File: src/rtl/core_dbg_iface_pkg.sv
// Shared types and constants for the core debug interface: register offsets,
// DBGSC/DRUNCTRL bit positions and the injected-instruction bundle.
package core;

  localparam int ADDR_WIDTH      = 32;
  localparam int INSN_ADDR_START = 2;
  localparam int INSN_W          = 32;
  localparam int NUM_SLOTS       = 4;
  localparam int SLOT_ADDR_W     = ADDR_WIDTH - INSN_ADDR_START;

  typedef enum logic [3:0] {
    REG_DBGSC    = 4'd0,
    REG_DRUNCTRL = 4'd1,
    REG_ITR0     = 4'd2,
    REG_ITR1     = 4'd3,
    REG_ITR2     = 4'd4,
    REG_ITR3     = 4'd5,
    REG_DTR_HI   = 4'd6,
    REG_DTR_LO   = 4'd7
  } DbgIfaceReg;

  localparam int DBGSC_HALT  = 0;
  localparam int DBGSC_BUSY  = 1;
  localparam int DBGSC_ERR   = 2;
  localparam int DRUN_RESUME = 0;
  localparam int DRUN_STEP   = 1;

  typedef struct packed {
    logic                   valid;
    logic [SLOT_ADDR_W-1:0] addr;
    logic [INSN_W-1:0]      insn;
  } InsnBundle;

  // Word address tagged on slot idx of an injected bundle stream.
  function automatic logic [SLOT_ADDR_W-1:0] slot_addr(
    input logic [ADDR_WIDTH-1:0] base,
    input logic [1:0]            idx
  );
    return base[ADDR_WIDTH-1:INSN_ADDR_START] + SLOT_ADDR_W'(idx);
  endfunction

endpackage

File: src/rtl/core_dbg_iface_if.sv
// External debug bus: write/read strobes, offset, data and busy indication.
interface core_dbg_iface_if;

  logic        dbg_wr_en;
  logic        dbg_rd_en;
  logic [3:0]  dbg_addr;
  logic [31:0] dbg_wdata;
  logic [31:0] dbg_rdata;
  logic        dbg_busy;

  modport master (
    output dbg_wr_en, dbg_rd_en, dbg_addr, dbg_wdata,
    input  dbg_rdata, dbg_busy
  );

  modport slave (
    input  dbg_wr_en, dbg_rd_en, dbg_addr, dbg_wdata,
    output dbg_rdata, dbg_busy
  );

endinterface

File: src/rtl/core_dbg_itr_seq.sv
// ITR injection sequencer: walks the four ITR slots into decode with a
// valid/ready handshake and pulses done the cycle after the last acceptance.
module core_dbg_itr_seq
  import core::*;
#(
  parameter logic [ADDR_WIDTH-1:0] ITR_BASE_ADDR = '0
) (
  input  logic                           clk,
  input  logic                           rst,
  input  logic                           start,
  input  logic [NUM_SLOTS-1:0][INSN_W-1:0] itr,
  input  logic                           itr_ready,
  output InsnBundle                      itr_out,
  output logic                           busy,
  output logic                           done
);

  typedef enum logic {
    IDLE  = 1'b0,
    ISSUE = 1'b1
  } seq_state_e;

  seq_state_e state_q, state_d;
  logic [1:0] idx_q, idx_d;
  logic       done_q, done_d;

  always_comb begin
    state_d = state_q;
    idx_d   = idx_q;
    done_d  = 1'b0;
    busy    = 1'b0;
    itr_out = '0;
    case (state_q)
      IDLE: begin
        if (start) begin
          state_d = ISSUE;
          idx_d   = 2'd0;
        end
      end
      ISSUE: begin
        busy          = 1'b1;
        itr_out.valid = 1'b1;
        itr_out.insn  = itr[idx_q];
        itr_out.addr  = slot_addr(ITR_BASE_ADDR, idx_q);
        if (itr_ready) begin
          if (idx_q == 2'd3) begin
            state_d = IDLE;
            done_d  = 1'b1;
          end else begin
            idx_d = idx_q + 2'd1;
          end
        end
      end
      default: state_d = IDLE;
    endcase
  end

  // Reset wins over a same-cycle final acceptance, so no done follows a reset.
  always_ff @(posedge clk) begin
    if (rst) begin
      state_q <= IDLE;
      idx_q   <= 2'd0;
      done_q  <= 1'b0;
    end else begin
      state_q <= state_d;
      idx_q   <= idx_d;
      done_q  <= done_d;
    end
  end

  assign done = done_q;

endmodule

File: src/rtl/core_dbg_iface.sv
// Core debug register block: decodes debug-bus accesses, drives halt/resume/
// step controls, holds the 64-bit DTR and launches ITR injection.
module core_dbg_iface
  import core::*;
#(
  parameter logic [ADDR_WIDTH-1:0] ITR_BASE_ADDR = '0
) (
  input  logic                   clk,
  input  logic                   rst,
  core_dbg_iface_if.slave        dbg,
  input  logic                   core_halted,
  output logic                   halt_req,
  output logic                   resume_pulse,
  output logic                   step_pulse,
  output InsnBundle              itr_out,
  input  logic                   itr_ready,
  output logic                   itr_done,
  output logic                   itr_err,
  input  logic                   core_dtr_wr_en,
  input  logic [63:0]            core_dtr_wdata,
  output logic [63:0]            core_dtr_rdata
);

  logic                           halt_q;
  logic                           err_q;
  logic                           resume_q;
  logic                           step_q;
  logic [63:0]                    dtr_q;
  logic [NUM_SLOTS-1:0][INSN_W-1:0] itr_q;
  logic [31:0]                    rdata_q;
  logic [31:0]                    rdata_d;

  logic       busy;
  logic       wr_dbgsc, wr_drun, wr_itr, wr_itr3, wr_hi, wr_lo;
  logic       itr_load, seq_start, err_set;
  logic [1:0] itr_idx;

  always_comb begin
    wr_dbgsc = 1'b0;
    wr_drun  = 1'b0;
    wr_itr   = 1'b0;
    wr_itr3  = 1'b0;
    wr_hi    = 1'b0;
    wr_lo    = 1'b0;
    if (dbg.dbg_wr_en) begin
      case (dbg.dbg_addr)
        REG_DBGSC:    wr_dbgsc = 1'b1;
        REG_DRUNCTRL: wr_drun  = 1'b1;
        REG_ITR0,
        REG_ITR1,
        REG_ITR2:     wr_itr   = 1'b1;
        REG_ITR3: begin
          wr_itr  = 1'b1;
          wr_itr3 = 1'b1;
        end
        REG_DTR_HI:   wr_hi    = 1'b1;
        REG_DTR_LO:   wr_lo    = 1'b1;
        default: ;
      endcase
    end
  end

  // Offsets 2..5 map to slots 0..3.
  assign itr_idx   = {~dbg.dbg_addr[1], dbg.dbg_addr[0]};
  assign itr_load  = wr_itr && !busy;
  assign seq_start = wr_itr3 && !busy && core_halted;
  assign err_set   = (wr_itr && busy) || (wr_itr3 && !busy && !core_halted);

  always_comb begin
    rdata_d = '0;
    case (dbg.dbg_addr)
      REG_DBGSC:  rdata_d = {29'b0, err_q, busy, halt_q};
      REG_DTR_HI: rdata_d = dtr_q[63:32];
      REG_DTR_LO: rdata_d = dtr_q[31:0];
      default:    rdata_d = '0;
    endcase
  end

  always_ff @(posedge clk) begin
    if (rst) begin
      halt_q   <= 1'b0;
      err_q    <= 1'b0;
      resume_q <= 1'b0;
      step_q   <= 1'b0;
      dtr_q    <= '0;
      itr_q    <= '0;
      rdata_q  <= '0;
    end else begin
      resume_q <= wr_drun && dbg.dbg_wdata[DRUN_RESUME] && core_halted;
      step_q   <= wr_drun && dbg.dbg_wdata[DRUN_STEP] && core_halted;
      if (wr_dbgsc) halt_q <= dbg.dbg_wdata[DBGSC_HALT];
      if (err_set) begin
        err_q <= 1'b1;
      end else if (wr_dbgsc && dbg.dbg_wdata[DBGSC_ERR]) begin
        err_q <= 1'b0;
      end
      if (itr_load) itr_q[itr_idx] <= dbg.dbg_wdata;
      // The core side owns the whole DTR when both sides write together.
      if (core_dtr_wr_en) begin
        dtr_q <= core_dtr_wdata;
      end else if (wr_hi) begin
        dtr_q[63:32] <= dbg.dbg_wdata;
      end else if (wr_lo) begin
        dtr_q[31:0] <= dbg.dbg_wdata;
      end
      if (dbg.dbg_rd_en) rdata_q <= rdata_d;
    end
  end

  core_dbg_itr_seq #(
    .ITR_BASE_ADDR(ITR_BASE_ADDR)
  ) u_itr_seq (
    .clk      (clk),
    .rst      (rst),
    .start    (seq_start),
    .itr      (itr_q),
    .itr_ready(itr_ready),
    .itr_out  (itr_out),
    .busy     (busy),
    .done     (itr_done)
  );

  assign dbg.dbg_rdata  = rdata_q;
  assign dbg.dbg_busy   = busy;
  assign halt_req       = halt_q;
  assign itr_err        = err_q;
  assign resume_pulse   = resume_q;
  assign step_pulse     = step_q;
  assign core_dtr_rdata = dtr_q;

endmodule

File: src/flat_wrapper.sv
// flat-port wrapper written by rule: the top's interface ports become plain ports
module core_dbg_iface_flat import core::*;
#(
  parameter logic [ADDR_WIDTH-1:0] ITR_BASE_ADDR = '0
)
  (clk, rst, core_halted, halt_req, resume_pulse, step_pulse, itr_out, itr_ready, itr_done, itr_err, core_dtr_wr_en, core_dtr_wdata, core_dtr_rdata, dbg_dbg_wr_en, dbg_dbg_rd_en, dbg_dbg_addr, dbg_dbg_wdata, dbg_dbg_rdata, dbg_dbg_busy);
  core_dbg_iface_if dbg_i ();
  input  logic clk;
  input  logic rst;
  input  logic core_halted;
  output logic halt_req;
  output logic resume_pulse;
  output logic step_pulse;
  output InsnBundle itr_out;
  input  logic itr_ready;
  output logic itr_done;
  output logic itr_err;
  input  logic core_dtr_wr_en;
  input  logic [63:0] core_dtr_wdata;
  output logic [63:0] core_dtr_rdata;
  input wire logic [$bits(dbg_i.dbg_wr_en)-1:0] dbg_dbg_wr_en;
  input wire logic [$bits(dbg_i.dbg_rd_en)-1:0] dbg_dbg_rd_en;
  input wire logic [$bits(dbg_i.dbg_addr)-1:0] dbg_dbg_addr;
  input wire logic [$bits(dbg_i.dbg_wdata)-1:0] dbg_dbg_wdata;
  output wire logic [$bits(dbg_i.dbg_rdata)-1:0] dbg_dbg_rdata;
  output wire logic [$bits(dbg_i.dbg_busy)-1:0] dbg_dbg_busy;
  assign dbg_i.dbg_wr_en = dbg_dbg_wr_en;
  assign dbg_i.dbg_rd_en = dbg_dbg_rd_en;
  assign dbg_i.dbg_addr = dbg_dbg_addr;
  assign dbg_i.dbg_wdata = dbg_dbg_wdata;
  assign dbg_dbg_rdata = dbg_i.dbg_rdata;
  assign dbg_dbg_busy = dbg_i.dbg_busy;
  core_dbg_iface #(.ITR_BASE_ADDR(ITR_BASE_ADDR)) u_core (.clk(clk), .rst(rst), .dbg(dbg_i), .core_halted(core_halted), .halt_req(halt_req), .resume_pulse(resume_pulse), .step_pulse(step_pulse), .itr_out(itr_out), .itr_ready(itr_ready), .itr_done(itr_done), .itr_err(itr_err), .core_dtr_wr_en(core_dtr_wr_en), .core_dtr_wdata(core_dtr_wdata), .core_dtr_rdata(core_dtr_rdata));
endmodule
File: config.mk
export PLATFORM = ihp-sg13g2
export DESIGN_NAME = core_dbg_iface_flat
export DESIGN_NICKNAME = d
export VERILOG_FILES = /design/src/rtl/core_dbg_iface_pkg.sv /design/src/rtl/core_dbg_iface_if.sv /design/src/rtl/core_dbg_itr_seq.sv /design/src/rtl/core_dbg_iface.sv /design/src/flat_wrapper.sv
export SDC_FILE = /design/constraint.sdc
export NUM_CORES = 1
export LEC_CHECK = 0
export BUFFER_PORTS_ARGS = -buffer_cell sg13g2_buf_2
export CORE_MARGIN = 20
export CORE_UTILIZATION = 39
export DETAILED_ROUTE_END_ITERATION = 10
export MAX_ROUTING_LAYER = Metal4
export PLACE_DENSITY = 0.59
export SLEW_MARGIN = 20
export SYNTH_ARGS = -nofsm -noshare
export SYNTH_HDL_FRONTEND = slang
export SYNTH_SLANG_ARGS = --single-unit
File: constraint.sdc
create_clock -name clk -period 1.2 [get_ports clk]
set_input_delay 0.12 -clock clk [delete_from_list [all_inputs] [get_ports clk]]
set_output_delay 0.12 -clock clk [all_outputs]
set_load 0.02 [all_outputs]
==> summary.txt <==
Worst setup path
  – Setup crit end kind: primary output
  – Register-to-register setup slack: 0.11 ns
  – WP data arrival: 1.15 ns
  – Critical Path Sink: itr_out[17]
  – WP data required: 1.08 ns
  – Setup crit start: u_core.u_itr_seq.idx_q[0]
  – Crit start category: flip-flop
  – R2R cell count: 6
  – Worst-path fanout max: 5
  – Critical path class: reg2out
  – Crit Reg-Reg Endpoint: u_core.itr_q[10]
  – Worst r2r src: u_core.u_itr_seq.state_q

Final layout
  – Filler Cell Count: 3,333
  – Share of cells above drive strength 1: 31.1%
  – Synth-to-layout area growth: 27.2%
  – Final nets: 2,003
  – Final cell count without fillers: 1,897
  – ANT cells: 0
  – Finished Core Util: 51.0%

Clock network
  – H-tree depth: 3
  – Worst-Skew Late Latency: 0.30 ns
  – Num CTS Buffers: 38
  – Clk Tree Root Cell: buf_8
  – CTS tree: built
  – CTS max path bufs: 3
  – Clock sinks: 232
  – Clock transition at path regs: 0.03 ns

Die
  – Die Height: 284 µm
  – Tap Count: 0
  – DIE WIDTH: 284 µm
  – Die area: 80,800 µm²
  – I/O pins: 272
  – Initial Util: 40.1%
  – Core ar.: 58,100 µm²
  – FP Rows: 63

Route
  – Metal3 Routed Length: 28,800 µm
  – Metal2 WL: 28,800 µm
  – Antenna-violating nets left: 0
  – DRC: 0
  – WL final: 58,600 µm
  – DR iter-0 viols: 434
  – WL/cell: 30.9 µm
  – Via-per-instance ratio: 5.46
  – DR WL Metal4: 975 µm
  – Router iterations before antenna repair: 4
  – DR vias: 10,400

Place
  – Port bufs: 243
  – Placement Setup Slack: -0.0588 ns
  – Gpl congestion: 0.700
  – HPWL Detailed: 47,000 µm
  – Cells after DPL: 1,849

Timing
  – Final worst setup slack: -0.0739 ns
  – Final hold vios: 0
  – Final Max Tran Viols: 0
  – Clock period minus worst slack: 1.27 ns
  – RSZ-0062 raised after global routing: yes
  – Max_slew headroom: 89.9%
  – Setup TNS: -1.37 ns
  – Finish-stage setup viols: 34
  – Slew @ Worst Pin: 0.253 ns
  – Skew final: 0.00997 ns
  – Fmax: 0.785 GHz
  – Max-fanout violation count: 0
  – Tcrit/Tclk final: 106%

Synthesis
  – Largest family of logic cells by synthesized area: simple AND/OR/NAND/NOR gates
  – Yosys reg bits: 232
  – Syn Area/Cell: 17.5 µm²
  – Count of cell types in the netlist: 34
  – Post-synthesis xor/xnor area fraction: 0.0624%
  – Multiplexer share of the synthesized area: 6.10%
  – Post-Syn Instances: 1,330
  – Sequential area share after synthesis: 48.9%
  – YS warnings: 1
  – Area leader, netlist: dfrbpq_1
  – Mapped cell area: 23,300 µm²
  – Synth top area share: 48.9%
  – Compound-Gate Fraction of Synth Area: 15.7%
  – Top cells by area, synth: dfrbpq_1 (49%), nand2_1 (5.8%), a21oi_2 (5.6%), a21oi_1 (5.5%), mux4_1 (5.2%)
  – Simple-Gate Fraction of Synth Area: 18.4%
  – Top_reg_cell synth: dfrbpq_1

Pwr
  – Peak supply drop: 40.6 mV
  – P per Cell Area: 640 nW/µm²
  – Leak: 1960 nW
  – Power Total: 18.9 mW

GRT
  – Largest net degree at the start of global routing: 9
  – First-pass GRT wire length: 85,700 µm
  – Remaining global-route overflow: 0
  – Vias in the first global route: 11,100
  – Initial antenna violation count: 0
  – Gr usage total: 13.0%

Run status
  – Failing checks: negative setup slack
  – Status: finished with violations

Job
  – Max cap viols: 0

Hold path
  – Worst hold path type: in2reg
==> area by class of cell <==
cell class / instances / area [µm²] / share of cell area [%]
inverters: 61 / 332 / 1.12
multi-input cells: 862 / 9380 / 31.7
tie cells: 260 / 1890 / 6.38
clock buffers: 41 / 1660 / 5.62
flip-flops and latches: 232 / 11400 / 38.4
repair buffers: 441 / 4960 / 16.8
==> cell usage after synthesis, types with 32 or more instances <==
library cell    n
mux4_1         32
a21oi_1       140
o21ai_1        52
a22oi_1        56
dfrbpq_1      232
buf_2          33
buf_8          48
or2_1          54
a21oi_2        90
nand2_2        91
nand2b_1       43
buf_1          81
inv_1          61
nand2_1       187
nand3_1        35
and2_1         42
==> critical path: stages, from the launching register on <==
cell,delay [ns]
dfrbpq_2,0.22
buf_4,0.14
mux4_1,0.29
and2_1,0.11
buf_2,0.09
==> metal layers <==
metal	up-vias	GRT usage (%)	share of wire, %
Metal1	5503	-	-
Metal2	4713	21.4	49
Metal5	-	-	0
Metal4	0	0	1.7
Metal3	148	16.5	49
==> worst min-delay path by stage <==
stage	from	cells past startpoint	to
after floorplan	core_halted	1	u_core.u_itr_seq.idx_q[0]
after global placement	u_core.itr_q[116]	2	u_core.itr_q[116]
after detailed placement	core_halted	2	u_core.u_itr_seq.idx_q[0]
after CTS	dbg_dbg_wdata[27]	3	u_core.itr_q[59]
after global routing	core_dtr_wdata[35]	3	u_core.core_dtr_rdata[35]
final	itr_ready	3	u_core.u_itr_seq.idx_q[1]
==> sequential cells by signal, summed over array words and instances, names as in the netlist <==
name                      count
u_core.itr_q                128
u_core.core_dtr_rdata        64
u_core.dbg.dbg_rdata         32
u_core.u_itr_seq.idx_q        2
u_core.halt_req               1
u_core.itr_err                1
u_core.resume_pulse           1
u_core.step_pulse             1
u_core.u_itr_seq.done         1
u_core.u_itr_seq.state_q      1
==> cell usage in the layout, fill, tap and decap left out, types with 3 or more instances in the layout <==
cell,instances
a21oi_1,140
a21oi_2,90
a22oi_1,56
and2_1,38
and2_2,4
and3_1,3
buf_1,88
buf_16,35
buf_2,265
buf_4,24
buf_8,69
dfrbpq_1,230
inv_1,61
mux2_1,11
mux4_1,32
nand2_1,187
nand2_2,91
nand2b_1,43
nand3_1,35
nor2_1,3
nor3_1,3
nor4_1,3
nor4_2,3
o21ai_1,52
or2_1,54
tiehi,232
tielo,28
==> metrics by stage <==
step / cell area, µm² / hold WS (ns)
finish: 29600 / 0.0467
global placement: 27400 / 0.282
detailed placement: 27400 / 0.287
floorplan: 25100 / 0.191
global route: 29600 / 0.0265
CTS: 29300 / 0.0280
==> logic make-up after synthesis <==
logic type,Yosys count
flops,232
compound gates,338
other cells,2
mux,43
simple gates,480
buf+inv,234
xor+xnor,1
==> power breakdown <==
group          switching, mW  total [mW]  internal [mW]
sequential            0.0893        10.8           10.7
clock                   2.40        6.82           4.42
combinational          0.818        1.31          0.491
==> what timing repair did <==
| action | in CTS | in global routing |
|---|---|---|
| endpoints found under the hold margin | 1 | 0 |
| setup endpoints to repair | 36 | 35 |
| setup buffers | 4 | 3 |
| pin swaps | 10 | 2 |
| gates resized for setup | 32 | 20 |
| hold buffers | 1 | 0 |
No activity file was read; power rests on OpenSTA's default activity.
